==> src/rtl/score_record_bank_pkg.sv <==
// Shared constants, FSM state encoding and the record-index helper for the score record bank.
// Latency: n/a (declarations only).
// Backpressure: n/a.
package score_record_bank_pkg;

  localparam int SCORE_W = 41;
  localparam int AVG_W   = SCORE_W + 2;

  // song_num value that selects the per-user average instead of a record slot
  localparam logic [1:0] SONG_AVG = 2'b11;

  typedef enum logic [1:0] {
    RB_IDLE = 2'd0,
    RB_SUM  = 2'd1,
    RB_DIV  = 2'd2,
    RB_DONE = 2'd3
  } rb_state_e;

  function automatic logic [3:0] rec_idx(input logic [1:0] user, input logic [1:0] song);
    return {user, song};
  endfunction

endpackage

==> src/rtl/score_record_bank_if.sv <==
// Bundle between the learning core / display side and the score record bank.
// Latency: n/a (wires only).
// Backpressure: none; finished is a level, wr_ack a pulse, everything else is state.
// master: drives finished/score/user/song_num, observes rec_score/avg_valid/busy/wr_ack.
// slave : the record bank.
interface score_record_bank_if;
  import score_record_bank_pkg::*;

  logic               finished;
  logic [SCORE_W-1:0] score;
  logic [1:0]         user;
  logic [1:0]         song_num;
  logic [SCORE_W-1:0] rec_score;
  logic               avg_valid;
  logic               busy;
  logic               wr_ack;

  modport master (
    output finished, score, user, song_num,
    input  rec_score, avg_valid, busy, wr_ack
  );

  modport slave (
    input  finished, score, user, song_num,
    output rec_score, avg_valid, busy, wr_ack
  );

endinterface

==> src/rtl/score_record_bank_div3_seq.sv <==
// Sequential restoring divide-by-3: one quotient bit per cycle, MSB first.
// Latency: i_start sampled at t, AVG_W step cycles t+1..t+AVG_W, o_done high in the last step cycle.
// Backpressure: none; i_abort (wins over i_start) drops the running division at once.
// Ports: clk, rst_n (sync, active-low), i_start/i_dividend load, i_abort,
//        o_done (final step this cycle), o_quot (valid the cycle after o_done).
module score_record_bank_div3_seq
  import score_record_bank_pkg::*;
(
  input  logic               clk,
  input  logic               rst_n,
  input  logic               i_start,
  input  logic               i_abort,
  input  logic [AVG_W-1:0]   i_dividend,
  output logic               o_done,
  output logic [SCORE_W-1:0] o_quot
);

  localparam logic [5:0] STEPS = 6'(AVG_W);

  logic [AVG_W-1:0]   r_dvd;
  logic [SCORE_W-1:0] r_quo;
  logic [1:0]         r_rem;
  logic [5:0]         r_cnt;
  logic               r_run;

  logic [2:0] w_trial;
  logic [2:0] w_sub;
  logic       w_qbit;
  logic [1:0] w_rem_nxt;

  // Remainder is always 0..2, so the trial value {rem, next bit} is 0..5.
  assign w_trial   = {r_rem, r_dvd[AVG_W-1]};
  assign w_qbit    = (w_trial >= 3'd3);
  assign w_sub     = w_trial - 3'd3;
  assign w_rem_nxt = w_qbit ? w_sub[1:0] : w_trial[1:0];

  always_ff @(posedge clk) begin
    if (!rst_n) begin
      r_dvd <= '0;
      r_quo <= '0;
      r_rem <= '0;
      r_cnt <= '0;
      r_run <= 1'b0;
    end else if (i_abort) begin
      r_run <= 1'b0;
    end else if (i_start) begin
      r_dvd <= i_dividend;
      r_quo <= '0;
      r_rem <= '0;
      r_cnt <= STEPS;
      r_run <= 1'b1;
    end else if (r_run) begin
      r_dvd <= {r_dvd[AVG_W-2:0], 1'b0};
      // Quotient register is SCORE_W wide: the two top quotient bits shift out,
      // they are always zero because the dividend is at most 3*(2^SCORE_W-1).
      r_quo <= {r_quo[SCORE_W-2:0], w_qbit};
      r_rem <= w_rem_nxt;
      r_cnt <= r_cnt - 6'd1;
      if (r_cnt == 6'd1) r_run <= 1'b0;
    end
  end

  assign o_done = r_run & (r_cnt == 6'd1);
  assign o_quot = r_quo;

endmodule

==> src/rtl/score_record_bank.sv <==
// 4-user x 3-song registered score store with a sequential per-user average (sum / 3).
// Latency: wr_ack t+1 after a finished rise at t, record readable t+2; reads 1 cycle; average t+47 after trigger.
// Backpressure: none; triggers arriving while busy are folded into one pending recompute.
// Ports: clk, rst_n (sync, active-low), bus (slave side of score_record_bank_if).
module score_record_bank
  import score_record_bank_pkg::*;
(
  input  logic                 clk,
  input  logic                 rst_n,
  score_record_bank_if.slave   bus
);

  logic               r_finished_q;
  logic [SCORE_W-1:0] r_rec [16];
  logic               r_wr_ack;
  logic [SCORE_W-1:0] r_rec_score;
  logic               r_pending;
  rb_state_e          r_state;
  rb_state_e          w_state_nxt;
  logic [1:0]         r_avg_user;
  logic [1:0]         r_user_q;
  logic [SCORE_W-1:0] r_avg_q;
  logic               r_avg_done;

  logic               w_wr;
  logic               w_user_chg;
  logic               w_trig;
  logic               w_start;
  logic               w_abort;
  logic               w_pend_set;
  logic               w_pend_clr;
  logic               w_div_done;
  logic [SCORE_W-1:0] w_quot;
  logic [AVG_W-1:0]   w_sum;
  logic [SCORE_W-1:0] w_rd_dat;

  // Only the rising edge of the level 'finished' writes; slot 3 is the average selector.
  assign w_wr       = bus.finished & ~r_finished_q & (bus.song_num != SONG_AVG);
  assign w_user_chg = (bus.user != r_user_q);
  assign w_trig     = w_user_chg | w_wr;

  assign w_sum = AVG_W'(r_rec[rec_idx(bus.user, 2'd0)])
               + AVG_W'(r_rec[rec_idx(bus.user, 2'd1)])
               + AVG_W'(r_rec[rec_idx(bus.user, 2'd2)]);

  // Slot 3 of every user is never written (w_wr excludes SONG_AVG) and stays at 0.
  always_ff @(posedge clk) begin
    if (!rst_n) begin
      for (int i = 0; i < 16; i++) r_rec[i] <= '0;
    end else if (w_wr) begin
      r_rec[rec_idx(bus.user, bus.song_num)] <= bus.score;
    end
  end

  always_ff @(posedge clk) begin
    if (!rst_n) r_state <= RB_IDLE;
    else        r_state <= w_state_nxt;
  end

  // A trigger seen in IDLE while pending is already set needs no extra run: the
  // SUM that follows sees the new user and the freshly written record.
  // A user change while busy restarts SUM directly instead of queueing.
  always_comb begin
    w_state_nxt = r_state;
    w_start     = 1'b0;
    w_abort     = 1'b0;
    w_pend_set  = 1'b0;
    w_pend_clr  = 1'b0;
    case (r_state)
      RB_IDLE: begin
        if (r_pending) begin
          w_state_nxt = RB_SUM;
          w_pend_clr  = 1'b1;
        end else begin
          w_pend_set  = w_trig;
        end
      end
      RB_SUM: begin
        w_start = 1'b1;
        if (w_user_chg) begin
          w_abort = 1'b1;
        end else begin
          w_state_nxt = RB_DIV;
          w_pend_set  = w_wr;
        end
      end
      RB_DIV: begin
        if (w_user_chg) begin
          w_abort     = 1'b1;
          w_state_nxt = RB_SUM;
        end else begin
          w_pend_set = w_wr;
          if (w_div_done) w_state_nxt = RB_DONE;
        end
      end
      RB_DONE: begin
        w_state_nxt = RB_IDLE;
        w_pend_set  = w_trig;
      end
      default: w_state_nxt = RB_IDLE;
    endcase
  end

  score_record_bank_div3_seq u_div3 (
    .clk        (clk),
    .rst_n      (rst_n),
    .i_start    (w_start),
    .i_abort    (w_abort),
    .i_dividend (w_sum),
    .o_done     (w_div_done),
    .o_quot     (w_quot)
  );

  // In DONE the quotient bypasses avg_q so the new average shows with avg_valid.
  always_comb begin
    w_rd_dat = r_rec[rec_idx(bus.user, bus.song_num)];
    if (bus.song_num == SONG_AVG) w_rd_dat = (r_state == RB_DONE) ? w_quot : r_avg_q;
  end

  always_ff @(posedge clk) begin
    if (!rst_n) begin
      r_finished_q <= 1'b0;
      r_wr_ack     <= 1'b0;
      r_rec_score  <= '0;
      r_pending    <= 1'b1;
      r_avg_user   <= '0;
      r_user_q     <= '0;
      r_avg_q      <= '0;
      r_avg_done   <= 1'b0;
    end else begin
      r_finished_q <= bus.finished;
      r_wr_ack     <= w_wr;
      r_user_q     <= bus.user;
      r_rec_score  <= w_rd_dat;
      if (w_pend_clr)      r_pending <= 1'b0;
      else if (w_pend_set) r_pending <= 1'b1;
      if (r_state == RB_SUM) r_avg_user <= bus.user;
      if (r_state == RB_DONE) begin
        r_avg_q    <= w_quot;
        r_avg_done <= 1'b1;
      end
      if (w_state_nxt == RB_SUM) r_avg_done <= 1'b0;
    end
  end

  assign bus.rec_score = r_rec_score;
  // A queued recompute hides the previous (now stale) average.
  assign bus.avg_valid = r_avg_done & (r_avg_user == bus.user) & ~r_pending;
  assign bus.busy      = (r_state != RB_IDLE);
  assign bus.wr_ack    = r_wr_ack;

endmodule

==> src/flat_wrapper.sv <==
// flat-port wrapper written by rule: the top's interface ports become plain ports
module score_record_bank_flat import score_record_bank_pkg::*;
  (clk, rst_n, bus_finished, bus_score, bus_user, bus_song_num, bus_rec_score, bus_avg_valid, bus_busy, bus_wr_ack);
  score_record_bank_if bus_i ();
  input  logic clk;
  input  logic rst_n;
  input wire logic [$bits(bus_i.finished)-1:0] bus_finished;
  input wire logic [$bits(bus_i.score)-1:0] bus_score;
  input wire logic [$bits(bus_i.user)-1:0] bus_user;
  input wire logic [$bits(bus_i.song_num)-1:0] bus_song_num;
  output wire logic [$bits(bus_i.rec_score)-1:0] bus_rec_score;
  output wire logic [$bits(bus_i.avg_valid)-1:0] bus_avg_valid;
  output wire logic [$bits(bus_i.busy)-1:0] bus_busy;
  output wire logic [$bits(bus_i.wr_ack)-1:0] bus_wr_ack;
  assign bus_i.finished = bus_finished;
  assign bus_i.score = bus_score;
  assign bus_i.user = bus_user;
  assign bus_i.song_num = bus_song_num;
  assign bus_rec_score = bus_i.rec_score;
  assign bus_avg_valid = bus_i.avg_valid;
  assign bus_busy = bus_i.busy;
  assign bus_wr_ack = bus_i.wr_ack;
  score_record_bank u_core (.clk(clk), .rst_n(rst_n), .bus(bus_i));
endmodule
==> config.mk <==
export PLATFORM = asap7
export DESIGN_NAME = score_record_bank_flat
export DESIGN_NICKNAME = d
export VERILOG_FILES = /design/src/rtl/score_record_bank_pkg.sv /design/src/rtl/score_record_bank_if.sv /design/src/rtl/score_record_bank_div3_seq.sv /design/src/rtl/score_record_bank.sv /design/src/flat_wrapper.sv
export SDC_FILE = /design/constraint.sdc
export NUM_CORES = 1
export LEC_CHECK = 0
export ABC_AREA = 1
export BUFFER_PORTS_ARGS = -buffer_cell BUFx4_ASAP7_75t_R
export CAP_MARGIN = 20
export CORE_ASPECT_RATIO = 0.6
export CORE_UTILIZATION = 57
export CORNER = BC
export DETAILED_ROUTE_END_ITERATION = 6
export PLACE_DENSITY = 0.9
export SYNTH_ARGS = -nofsm -noshare
export SYNTH_HDL_FRONTEND = slang
export SYNTH_SLANG_ARGS = --single-unit
==> constraint.sdc <==
# times in ps, capacitances in fF
create_clock -name clk -period 480 [get_ports clk]
set_input_delay 72 -clock clk [delete_from_list [all_inputs] [get_ports clk]]
set_output_delay 72 -clock clk [all_outputs]
set_load 10 [all_outputs]
# Yosys cells after proc, flatten, opt, wreduce, memory -nomap -nowiden
# Memories as Yosys holds them, arrays and structs flattened.
# Cells that the tools add are included.
totals:
  reg_bits: 185
  ram_bits: 656
  elab_cells: 84
  mem_count: 1
memory_table:
  columns: ["memory", "depth", "word_bits", "read_ports", "rd_clocked_by_memory_dff", "write_ports", "line", "rtl"]
  rows:
  - ["u_core.r_rec", 16, 41, 4, 0, 16, "score_record_bank.sv:14", "logic [SCORE_W-1:0] r_rec [16];"]
classes:
  add_sub_neg: 4
  n_lt_le_gt_ge: 1
  eq_ne: 9
  n_mux: 36
  bitwise: 10
  n_reduce_logical: 9
op_table:
  columns: ["op", "n"]
  rows:
  - ["41-bit two-way mux", 5]
  - ["43-bit two-way mux", 2]
  - ["43-bit by 41-bit adder with 43-bit output", 1]
  - ["41-bit by 41-bit adder with 42-bit output", 1]
  - ["41-bit OR reduction", 1]
  - ["1-bit two-way mux", 17]
  - ["2-bit two-way mux", 7]
  - ["6-bit two-way mux", 2]
  - ["2-bit case mux with 4 select lines", 1]
  - ["2-bit == test, second input constant", 3]
  - ["6-bit by 1-bit == test with 1-bit output, second input constant", 1]
  - ["2-bit nonzero test", 3]
  - ["2-bit OR reduction", 3]
  - ["6-bit by 1-bit subtractor with 6-bit output, second input constant", 1]
  - ["1-bit bitwise AND", 5]
  - ["2-bit by 1-bit == test with 1-bit output, second input constant", 2]
  - ["4-bit two-way mux", 1]
  - ["1-bit NOT", 4]
  - ["3-bit by 2-bit >= comparator with 1-bit output, second input constant", 1]
  - ["1-bit case mux with 3 select lines", 1]
  - ["2-bit == test", 1]
  - ["2-bit zero test", 1]
  - ["2-bit != test", 1]
  - ["2-bit != test, second input constant", 1]
  - ["other kinds (3)", 3]

# Depth between registers and ports, before layout
# Gate-level depths: netlist (run 1).
depth:
  word_depth: 8
  depth_mapped: 30
  depth_no_buf: 27

# Cells and area by module
# Synthesis (run 1) repeated with hierarchy kept, for this count alone.
hier_totals:
  cells_unflattened: 3814
  area_unflattened_um2: 491.273
modules_own_cells:
  columns: ["module", "instances", "cells_per_inst", "area_each_um2", "seq_area_each_um2"]
  rows:
  - ["score_record_bank", 1, 3251, 419.700, 170.294]
  - ["score_record_bank_div3_seq", 1, 563, 71.573, 27.119]

# Worst setup path before layout (run 1)
# Ideal clock, no wire load.
synth_timing:
  path_kind: "input-to-reg"
  startpoint: "in bus_user[0]"
  endpoint: "reg u_core.u_div3.r_dvd[30]"
  setup_time_ps: 15.1
  arrival_ps: 501.6
  slack_ps: -36.6
  path_stages: 26
  path_buffers: 6
  cell_sequence: "BUFx12f > NOR2x2 > BUFx4f > BUFx4f > BUFx2 > BUFx2 > BUFx2 > AO22x1 > AO221x1 > NAND2x1 > FAx1 > INVx1 > MAJx2 > OAI21x1 > NAND2x1 > AOI21x1 > NAND2x1 > AOI21x1 > NOR2x1 > OAI21x1 > NAND2x1 > NAND2x1 > AOI21x1 > XNOR2x2 > AOI21x1 > OA21x2"
synth_via:
  elab_chain_len: 5
synth_rtl:
  columns: ["element", "line", "rtl"]
  rows:
  - ["from (decl)", "flat_wrapper.sv:9", "input wire logic [$bits(bus_i.user)-1:0] bus_user;"]
  - ["parallel branches: the longest is 5 deep, another holds 43-bit by 41-bit adder with 43-bit output", null, null]
  - ["to (signal assigned)", "score_record_bank_div3_seq.sv:47", "r_dvd <= i_dividend;"]
  - ["to (signal assigned)", "score_record_bank_div3_seq.sv:53", "r_dvd <= {r_dvd[AVG_W-2:0], 1'b0};"]
  - ["to (decl)", "score_record_bank_div3_seq.sv:20", "logic [AVG_W-1:0] r_dvd;"]
# Several ways; the timed one is not identified.
# A chain may end at the register's enable or synchronous reset.

# Final worst setup path (run 1)
layout_timing:
  startpoint: "in bus_user[0]"
  endpoint: "reg u_core.u_div3.r_dvd[39]"
# The elaborated chain is that of the path after synthesis.

==> results of run 1 <==
[where the power goes]
group | internal [mW] | switching, mW
clock | 0.717 | 0.786
combinational | 0.227 | 0.433
sequential | 2.19 | 0.0247
total | 3.13 | 1.24
[registers in the layout, indices dropped and copies added (netlist names)]
name and count:
u_core.bus.wr_ack 1, u_core.r_user_q 2, u_core.u_div3.r_run 1, u_core.u_div3.o_quot 41, u_core.bus.rec_score 41, u_core.u_div3.r_dvd 43, u_core.r_finished_q 1, u_core.r_state 2
u_core.r_avg_done 1, u_core.u_div3.r_cnt 6, u_core.r_rec 492, u_core.r_avg_user 2, u_core.r_avg_q 41, u_core.u_div3.r_rem 2, u_core.r_pending 1
[cell type report]
| cell class | instances | area share, % |
|---|---|---|
| clock inverters | 12 | 0.394 |
| clock buffers | 46 | 1.86 |
| well taps | 226 | 1.05 |
| repair buffers | 642 | 9.79 |
| multi-input cells | 2811 | 49.2 |
| inverters | 871 | 6.21 |
| flip-flops and latches | 677 | 31.5 |
[cell families (layout without fill, tap and decap cells)]
| logic type | Yosys count | in the layout |
|---|---|---|
| AO/OA/AOI/OAI | 1508 | 1508 |
| XOR/XNOR | 118 | 118 |
| adder cells (fa/ha/maj) | 10 | 10 |
| buffers and inverters | 1216 | 1571 |
| flip-flops | 677 | 677 |
| AND/OR/NAND/NOR | 1175 | 1175 |
[stage by stage]
step           cell area, µm²  setup TNS, ps  hold slack (ps)  worst slack (ps)  total power [mW]
4_1_cts                   626              0             3.21              39.7              4.36
3_3_place_gp              611           -806             38.4             -37.8              2.93
6_report                  626              0             5.98              25.0              4.37
2_1_floorplan             575          -75.9             37.5             -12.7              2.82
3_5_place_dp              612          -1041             39.1             -44.4              2.94
5_1_grt                   626              0             3.76              19.9              4.43
[cells in the mapped netlist (all sizes together)]
master,number
AND2,97
AND3,23
AND4,2
AND5,1
AO21,119
AO22,121
AO221,42
AO32,496
AOI21,242
AOI211,3
AOI22,50
AOI221,6
BUF,345
DFFHQN,677
FA,3
INV,871
MAJ,7
NAND2,488
NAND3,17
NOR2,519
NOR3,17
OA21,97
OA211,42
OA22,1
OAI21,282
OAI22,7
OR2,3
OR3,2
OR4,5
OR5,1
XNOR2,36
XOR2,82
[routing by layer]
metal,wire (µm),global-route usage (%)
M7,1,0.0197
M6,70,0.442
M5,376,2.03
M4,3620,9.97
M3,6360,27.4
M2,4620,36.2
[critical path, cell delays in order]
cell and delay (ps):
BUFx4 24, INVx8 19, BUFx3 26, NOR2x1 11, OAI21x1 9, NAND2x1 27, XOR2x2 38, NAND2x2 17
NOR2x1 18, NAND2x1 18, INVx1 12, AO21x1 22, XOR2x2 25, NAND2x1 13, NAND2x1 13, NAND2x1 15
BUFx3 16, NOR2x1 10, NAND2x1 14, NOR2x1 14, OAI21x1 15, BUFx3 17, AOI21x1 8, OAI21x1 11
OAI21x1 10, AOI21x1 9
[worst max path at each step]
stage	from	slack, ps	end	cells after the start
after global placement	bus_user[0]	-38	u_core.u_div3.r_dvd[41]$_SDFFE_PN0P_	28
final	bus_user[0]	25	u_core.u_div3.r_dvd[39]$_SDFFE_PN0P_	26
after floorplan	bus_user[0]	-13	u_core.u_div3.r_dvd[30]$_SDFFE_PN0P_	27
after global routing	u_core.r_rec[4][0]$_SDFFCE_PN0P_	20	u_core.u_div3.r_dvd[36]$_SDFFE_PN0P_	26
after CTS	u_core.r_rec[4][0]$_SDFFCE_PN0P_	40	u_core.u_div3.r_dvd[37]$_SDFFE_PN0P_	27
after detailed placement	bus_user[0]	-44	u_core.u_div3.r_dvd[36]$_SDFFE_PN0P_	27
==> flow_metrics.py, run 1 <==
metrics = {
    "synth": {
        "netlist_area_um2": 572,
        "yosysTopAreaCell": "DFFHQNx1",
        "synth_xor_area_share_pct": 3.32,
        "synth-compound-area-share_pct": 30.8,
        "ys_seq_elements": 677,
        "postSynthAreaPerCell_um2": 0.122,
        "yosysSeqAreaShare_pct": 34.5,
        "synth_top_area_share_pct": 34.5,
        "synthAdderAreaFrac_pct": 0.268,
        "synth_fp_nets": 4755,
        "synth_comb_area_leader": "compound AO/OA/AOI/OAI gates",
        "synth_cell_types": 49,
        "synth-simple-area-share_pct": 19.3,
        "synthTopCellsByArea": "DFFHQNx1 35%, AO32x1 10%, NOR2x1 7.6%, NAND2x1 6.7%, INVx1 6.4%",
        "syn_inst": 4704,
        "synth_warnings": 1,
    },
    "detailed_routing": {
        "drc": 0,
        "vias": 44900,
        "drt_iter0_drc": 1407,
        "ant_nets": 0,
        "dr.pass1.iters": 6,
        "drt-total-wl_um": 15100,
        "viasPerCell": 8.49,
        "wl_per_cell_um": 2.85,
    },
    "run_status": {
        "violations": "slew limit",
        "outcome": "finished, violations left",
    },
    "layout": {
        "multi_input_area_um2": 308,
        "layout_common_cells": "830 x INVx1, 677 x DFFHQNx1, 496 x AO32x1",
        "diodes": 0,
        "area_growth_pct": 9.44,
        "layout-drive-gt1-share_pct": 23.5,
        "final_util_pct": 63.1,
        "fillers": 4276,
        "final-seq-area_um2": 197,
        "fin_cells": 5285,
        "final_common_cell": "INVx1",
        "num-nets-final": 5085,
    },
    "setup_path": {
        "path_class": "primary input to flop",
        "start_kind": "primary input",
        "reg2reg_depth": 26,
        "rr_startpoint": "u_core.r_rec[4][0]$_SDFFCE_PN0P_",
        "cp.required_ps": 547,
        "crit_path_max_fanout": 17,
        "cp-end-kind": "flop",
        "r2r_end": "u_core.u_div3.r_dvd[39]$_SDFFE_PN0P_",
        "ff2ff_setup_slack_ps": 28,
        "worst_ep_arrival_time_ps": 522,
    },
    "clocking": {
        "cts_resized": 0,
        "cts_sinks": 677,
        "clk_pin_slew_ps": 16,
        "holdBufCountCts": 0,
        "postCtsSetupRepairBufs": 0,
        "htreeDepth": 1,
        "numCtsBuffers": 31,
        "cts.path.max_buffers": 3,
        "cts-root-buf": "BUFx8",
        "clock_latency_ps": 87,
        "tritoncts": "built",
    },
    "placement": {
        "portBuffers": 91,
        "numPlacedInstances": 5227,
        "globalplace.congestion": 0.665,
        "dpl.hpwl_um": 11300,
    },
    "timing": {
        "maxSlewHeadroom_pct": -10.0,
        "finalSetupViolations": 0,
        "period_needed_ps": 455,
        "timing.final.crit_share_pct": 94.8,
        "drv_slew": 29,
        "clock_skew_ps": 10.3,
        "worst_pin_slew_ps": 352,
        "fmax_mhz": 2200,
        "finalHoldViolCount": 0,
        "rsz0062_at_grt": "no",
    },
    "grt": {
        "track_usage_pct": 15.4,
        "grt_pass1_vias": 38900,
        "grt_max_degree": 119,
        "grt-ovfl-total": 0,
        "grt_pass1_wl_um": 22200,
    },
    "hold_path": {
        "holdPathStages": 2,
        "min_from": "bus_finished",
        "hold_path_class": "primary input to flop",
        "hold_end": "u_core.r_finished_q$_SDFF_PN0_",
    },
    "floorplan": {
        "die_y_um": 26.5,
        "fp-row-count": 90,
        "core_area_um2": 992,
        "die_w_um": 42.9,
        "start_util_pct": 57.7,
        "io_pins": 92,
        "die_area_um2": 1140,
    },
    "pwr": {
        "leakagePower_nw": 430,
        "powerDensity_nw_per_um2": 6990,
        "vdd_drop_max_v": 0.00486,
    },
    "flow_run": {
        "maxCapViolations": 0,
    },
}
No activity file was read; power rests on OpenSTA's default activity.
==> inputs of run 2 (changes only) <==
--- a/config.mk
+++ b/config.mk
@@ -9,10 +9,11 @@
 export BUFFER_PORTS_ARGS = -buffer_cell BUFx4_ASAP7_75t_R
 export CAP_MARGIN = 20
 export CORE_ASPECT_RATIO = 0.6
-export CORE_UTILIZATION = 57
+export CORE_UTILIZATION = 58
 export CORNER = BC
+export CTS_BUF_LIST = BUFx4_ASAP7_75t_R
 export DETAILED_ROUTE_END_ITERATION = 6
-export PLACE_DENSITY = 0.9
+export PLACE_DENSITY = 0.91
 export SYNTH_ARGS = -nofsm -noshare
 export SYNTH_HDL_FRONTEND = slang
 export SYNTH_SLANG_ARGS = --single-unit
==> flow_metrics.py, run 2 (synthesis gave the netlist of run 1 again) <==
metrics = {
    "run_status": {
        "outcome": "finished clean",
    },
    "placement": {
        "pre_cts_ws_ps": -45.2,
        "globalplace.congestion": 0.661,
        "numPlacedInstances": 5225,
        "dpl.hpwl_um": 11200,
        "dpl_cell_area_um2": 612,
        "portBuffers": 91,
    },
    "layout": {
        "layout_common_cells": "830 x INVx1, 677 x DFFHQNx1, 496 x AO32x1",
        "diodes": 0,
        "reg_top3": "u_core.r_rec (492), u_core.u_div3.r_dvd (43)",
        "fillers": 4213,
        "largest-register": "u_core.r_rec",
        "final_util_pct": 64.7,
        "num-nets-final": 5162,
        "fin_area_um2": 630,
        "layout-drive-gt1-share_pct": 25.3,
        "area_growth_pct": 10.1,
        "fin_cells": 5402,
        "largest_reg_flops": 492,
        "final_common_cell": "INVx1",
    },
    "timing": {
        "clock_skew_ps": 11.0,
        "finalHoldViolCount": 0,
        "fmax_mhz": 2210,
        "rsz0062_at_grt": "no",
        "worst_slack_ps": 27.6,
        "worst_pin_slew_ps": 268,
        "timing.final.crit_share_pct": 94.3,
        "maxSlewHeadroom_pct": 16.2,
        "drv_slew": 0,
        "period_needed_ps": 452,
        "fin_tns_setup_ps": 0,
        "holdWs_ps": 6.39,
        "finalSetupViolations": 0,
    },
    "setup_path": {
        "crit_path_top_delay_cell": "BUFx6f",
        "worst_ep_arrival_time_ps": 523,
        "rr_startpoint": "u_core.r_rec[12][0]$_SDFFCE_PN0P_",
        "r2r_end": "u_core.u_div3.r_dvd[31]$_SDFFE_PN0P_",
        "start_kind": "primary input",
        "crit_buf_inv": 6,
        "cpMostUsedCell": "NAND2x1",
        "path_class": "primary input to flop",
        "crit_path_max_fanout": 17,
        "reg2reg_depth": 26,
        "ff2ff_setup_slack_ps": 32,
        "cp.depth": 27,
        "cp-end-kind": "flop",
        "cp_top_family": "simple AND/OR/NAND/NOR gates",
        "cp.required_ps": 550,
        "slowest_delay_ps": 26,
    },
    "detailed_routing": {
        "drc": 0,
        "wl_m2_um": 4530,
        "drt-total-wl_um": 15400,
        "wl_m3_um": 6470,
        "wl_per_cell_um": 2.84,
        "viasPerCell": 8.49,
        "ant_nets": 0,
        "vias": 45800,
        "drt_iter0_drc": 1464,
        "dr_wl_m4_um": 3860,
        "dr.pass1.iters": 6,
    },
    "hold_path": {
        "min_from": "bus_score[39]",
        "holdPathStages": 2,
        "hold_end": "u_core.r_rec[10][39]$_SDFFCE_PN0P_",
        "hold_path_class": "primary input to flop",
    },
    "clocking": {
        "numCtsBuffers": 103,
        "clock_latency_ps": 93,
        "tritoncts": "built",
        "clk_pin_slew_ps": 15,
        "htreeDepth": 3,
        "cts.path.max_buffers": 3,
        "cts_sinks": 677,
        "cts-root-buf": "BUFx4",
    },
    "grt": {
        "grt_pass1_vias": 40200,
        "grt_max_degree": 150,
        "grt_pass1_wl_um": 22800,
        "track_usage_pct": 16.1,
        "grt-ovfl-total": 0,
    },
    "pwr": {
        "leakagePower_nw": 430,
        "vdd_drop_max_v": 0.00369,
        "total_power_mw": 4.44,
        "powerDensity_nw_per_um2": 7050,
    },
    "floorplan": {
        "core_area_um2": 973,
        "die_area_um2": 1120,
        "fp-row-count": 89,
        "die_y_um": 26.3,
        "io_pins": 92,
        "start_util_pct": 58.8,
        "die_w_um": 42.5,
    },
    "flow_run": {
        "maxCapViolations": 0,
    },
}
## run 2: cell count changes in the layout (fill, tap and decap cells not counted), moves of 3 or more
cell / delta
BUFx16f: -27
BUFx4f: -5
INVx6: -3
INVx2: +17
BUFx2: -3
BUFx8: -3
BUFx12: -4
BUFx4: +152
## run 2: worst max path at each step
stage,from,slack (ps),end
CTS,u_core.r_rec[5][0]$_SDFFCE_PN0P_,36,u_core.u_div3.r_dvd[29]$_SDFFE_PN0P_
floorplan,bus_user[0],-13,u_core.u_div3.r_dvd[30]$_SDFFE_PN0P_
global route,u_core.r_rec[12][0]$_SDFFCE_PN0P_,15,u_core.u_div3.r_dvd[37]$_SDFFE_PN0P_
finish,bus_user[0],28,u_core.u_div3.r_dvd[31]$_SDFFE_PN0P_
detailed placement,bus_user[0],-45,u_core.u_div3.r_dvd[41]$_SDFFE_PN0P_
global placement,bus_user[0],-39,u_core.u_div3.r_dvd[41]$_SDFFE_PN0P_
## run 2: routing by layer
metal / part of all wire [%] / vias to the layer above / global-route usage (%)
M6: 0.091 / 2 / 0.00553
M4: 25 / 523 / 10.8
M5: 3.1 / 29 / 3.22
M1: - / 16700 / -
M2: 29 / 23700 / 37.6
M7: 0.020 / - / 0.00495
M3: 42 / 4940 / 28.2
## run 2: power breakdown
group          total (mW)  switching, mW  internal, mW
clock                1.56          0.796         0.763
combinational       0.664          0.437         0.227
sequential           2.22         0.0249          2.19
## run 2: cell type report
class | count | area [µm²] | share of cell area (%)
Multi-Input combinational cell | 2811 | 308 | 48.9
Tap cell | 223 | 6.50 | 1.03
Inverter | 871 | 38.9 | 6.17
Sequential cell | 677 | 197 | 31.3
Clock buffer | 152 | 15.5 | 2.46
Timing Repair Buffer | 647 | 61.8 | 9.82
Clock inverter | 21 | 1.82 | 0.289
## run 2: what timing repair did
| action | in CTS | in global routing |
|---|---|---|
| hold endpoints to repair | 1 | 3 |
| setup buffers | 0 | 0 |
| gates resized for setup | 0 | 0 |
| hold buffers | 1 | 2 |
==> inputs of run 3 (changes only) <==
--- a/config.mk
+++ b/config.mk
@@ -16,4 +16,6 @@
 export PLACE_DENSITY = 0.91
 export SYNTH_ARGS = -nofsm -noshare
 export SYNTH_HDL_FRONTEND = slang
+export SYNTH_HIERARCHICAL = 1
+export SYNTH_MINIMUM_KEEP_SIZE = 0
 export SYNTH_SLANG_ARGS = --single-unit
==> flow_metrics.py, run 3 <==
metrics = {
    "synth": {
        "synth_warnings": 34,
        "ys_seq_elements": 677,
        "synthAdderAreaFrac_pct": 1.83,
        "synth_top_area_share_pct": 40.2,
        "postSynthAreaPerCell_um2": 0.129,
        "synth_most_common_cell": "INVx1",
        "synth_comb_area_leader": "compound AO/OA/AOI/OAI gates",
        "synth-compound-area-share_pct": 30.9,
        "synthArstFlopShare_pct": 0,
        "synthTopCellsByArea": "DFFHQNx1 40%, AO32x1 12%, INVx1 6.6%, NAND2x1 5.2%, AOI21x1 5.2%",
        "synth-simple-area-share_pct": 10.5,
        "syn_inst": 3814,
        "synthFlopType": "DFFHQNx1",
        "netlist_area_um2": 491,
        "synth_cell_types": 39,
        "yosysTopAreaCell": "DFFHQNx1",
        "synth_commonest_cells": "738 x INVx1, 677 x DFFHQNx1, 492 x AO32x1",
        "synth_xor_area_share_pct": 2.81,
        "synth_fp_nets": 3904,
        "yosysSeqAreaShare_pct": 40.2,
    },
    "flow_run": {
        "maxCapViolations": 0,
    },
    "layout": {
        "reg_top3": "u_core/r_rec (492), u_core/u_div3/r_dvd (43)",
        "final_util_pct": 60.2,
        "diodes": 0,
        "fillers": 3682,
        "multi_input_area_um2": 226,
        "layout_common_cells": "736 x INVx1, 677 x DFFHQNx1, 492 x AO32x1",
        "fin_cells": 4016,
        "num-nets-final": 3841,
        "final-seq-area_um2": 197,
        "layout-drive-gt1-share_pct": 17.9,
        "largest-register": "u_core/r_rec",
        "area_growth_pct": 2.98,
        "final_common_cell": "INVx1",
        "fin_area_um2": 506,
        "largest_reg_flops": 492,
    },
    "timing": {
        "rsz0062_at_grt": "no",
        "fin_tns_setup_ps": 0,
        "clock_skew_ps": 9.27,
        "timing.final.crit_share_pct": 88.8,
        "holdWs_ps": 9.86,
        "period_needed_ps": 426,
        "maxSlewHeadroom_pct": 24.1,
        "fmax_mhz": 2350,
        "finalHoldViolCount": 0,
        "worst_slack_ps": 53.7,
        "worst_pin_slew_ps": 243,
        "drv_slew": 0,
        "finalSetupViolations": 0,
    },
    "grt": {
        "grt_pass1_wl_um": 16900,
        "grt-ovfl-total": 0,
        "grt_max_degree": 112,
        "track_usage_pct": 13.5,
        "grt_pass1_vias": 31000,
    },
    "floorplan": {
        "core_area_um2": 841,
        "fp-row-count": 83,
        "die_w_um": 39.6,
        "die_area_um2": 971,
        "io_pins": 92,
        "die_y_um": 24.5,
        "start_util_pct": 58.4,
    },
    "pwr": {
        "total_power_mw": 4.16,
        "p_int_mw": 3.03,
        "powerDensity_nw_per_um2": 8220,
        "pwr-share-seq_pct": 52.5,
        "clkPwrFrac_pct": 35.7,
        "p_sw_share_pct": 27.2,
        "pwr-share-comb_pct": 11.8,
        "p_switching_mw": 1.13,
        "leakagePower_nw": 324,
        "vdd_drop_max_v": 0.00437,
    },
    "placement": {
        "numPlacedInstances": 3854,
        "dpl.hpwl_um": 7380,
        "portBuffers": 91,
        "pre_cts_ws_ps": -17.6,
        "dpl_cell_area_um2": 490,
        "globalplace.congestion": 0.631,
    },
    "setup_path": {
        "ff2ff_setup_slack_ps": 78,
        "rr_startpoint": "u_core/r_rec[1][5]$_SDFFCE_PN0P_",
        "cpMostUsedCell": "AOI21x1",
        "crit_path_top_delay_cell": "FAx1",
        "crit_path_max_fanout": 25,
        "slowest_delay_ps": 93,
        "start_kind": "primary input",
        "crit_buf_inv": 4,
        "cp.required_ps": 550,
        "path_class": "primary input to flop",
        "worst_ep_arrival_time_ps": 497,
        "cp-end-kind": "flop",
        "cp_top_family": "compound AO/OA/AOI/OAI gates",
        "r2r_end": "u_core/u_div3/r_dvd[30]$_SDFFE_PN0P_",
        "cp_cell_sequence": "BUFx4, INVx3, NOR2x2, BUFx6f, AO22x1, AO221x1, FAx1, NOR2x1, AOI21x1, INVx1, AOI21x1, NOR2x1, OAI21x1, NAND2x1, AOI21x1, XOR2x2, NAND2x1, AO21x1, AOI21x1",
        "reg2reg_depth": 16,
    },
    "detailed_routing": {
        "drc": 0,
        "maxUsedRoutingLayer": "M7",
        "vias": 35800,
        "wl_m2_um": 3450,
        "dr.pass1.iters": 7,
        "wl_per_cell_um": 2.80,
        "dr_wl_m4_um": 2360,
        "ant_nets": 0,
        "viasPerCell": 8.91,
        "wl_m3_um": 5130,
        "drt_iter0_drc": 1395,
        "drt-total-wl_um": 11300,
    },
    "run_status": {
        "outcome": "finished clean",
    },
    "hold_path": {
        "hold_end": "u_core/r_rec[2][30]$_SDFFCE_PN0P_",
        "min_from": "bus_score[30]",
        "holdPathStages": 2,
        "hold_path_class": "primary input to flop",
    },
    "clocking": {
        "clk_pin_slew_ps": 15,
        "tritoncts": "built",
        "numCtsBuffers": 102,
        "clock_latency_ps": 90,
        "cts.path.max_buffers": 3,
        "cts_sinks": 677,
        "cts-root-buf": "BUFx4",
        "htreeDepth": 3,
        "cts_resized": 0,
    },
}
==> run 3: cell types whose count changed after synthesis, moves of 50 or more <==
| cell | before | now |
|---|---|---|
| NOR2x1 | 495 | 163 |
| OAI21x1 | 282 | 55 |
| NAND2x1 | 437 | 291 |
| INVx1 | 841 | 738 |
| BUFx3 | 12 | 91 |
| AO221x1 | 42 | 120 |
| AND2x2 | 93 | 29 |
| NAND2x2 | 51 | 1 |
==> run 3: cell families (layout without fill, tap and decap cells) <==
logic type | after synthesis | in the layout
xor gates and xnor gates | 86 | 86
buffers and inverters | 1190 | 1184
AOI/OAI and AO/OA | 1266 | 1266
adders and majority gates | 45 | 45
DFF | 677 | 677
and+or+nand+nor | 550 | 550
==> run 3: cell type report <==
cell class	instances	share of cell area, %
well taps	208	1.20
clock buffers	145	2.93
multi-input cells	1947	44.7
repair buffers	280	5.49
flip-flops and latches	677	39.0
clock inverters	16	0.202
inverters	743	6.47
==> run 3: repair_timing <==
item,in CTS,in global routing
hold endpoints to repair,0,1
hold buffers,0,1
setup buffers,0,0
==> run 3: layer usage <==
layer / global-route usage (%) / vias to the layer above
M7: 0 / -
M4: 5.68 / 346
M5: 2.50 / 20
M3: 25.3 / 3953
M1: - / 12800
M2: 32.8 / 18600
M6: 0 / 2
==> run 3: worst max path at each step <==
stage	slack, ps	from	to	depth (start not counted)
floorplan	11	bus_user[1]	u_core/u_div3/r_dvd[33]$_SDFFE_PN0P_	21
detailed placement	-18	bus_user[1]	u_core/u_div3/r_dvd[30]$_SDFFE_PN0P_	18
global placement	-12	bus_user[0]	u_core/u_div3/r_dvd[30]$_SDFFE_PN0P_	19
finish	54	bus_user[0]	u_core/u_div3/r_dvd[30]$_SDFFE_PN0P_	19
CTS	70	bus_user[0]	u_core/u_div3/r_dvd[30]$_SDFFE_PN0P_	19
global route	52	bus_user[0]	u_core/u_div3/r_dvd[30]$_SDFFE_PN0P_	19
==> run 3: power by group through the flow <==
| stage | clock, mW | sequential [mW] | combinational [mW] |
|---|---|---|---|
| floorplan | 0 | 2.25 | 0.428 |
| finish | 1.48 | 2.18 | 0.490 |
| global placement | 0 | 2.25 | 0.477 |
| CTS | 1.47 | 2.18 | 0.482 |
| global route | 1.55 | 2.18 | 0.503 |
| detailed placement | 0 | 2.25 | 0.481 |
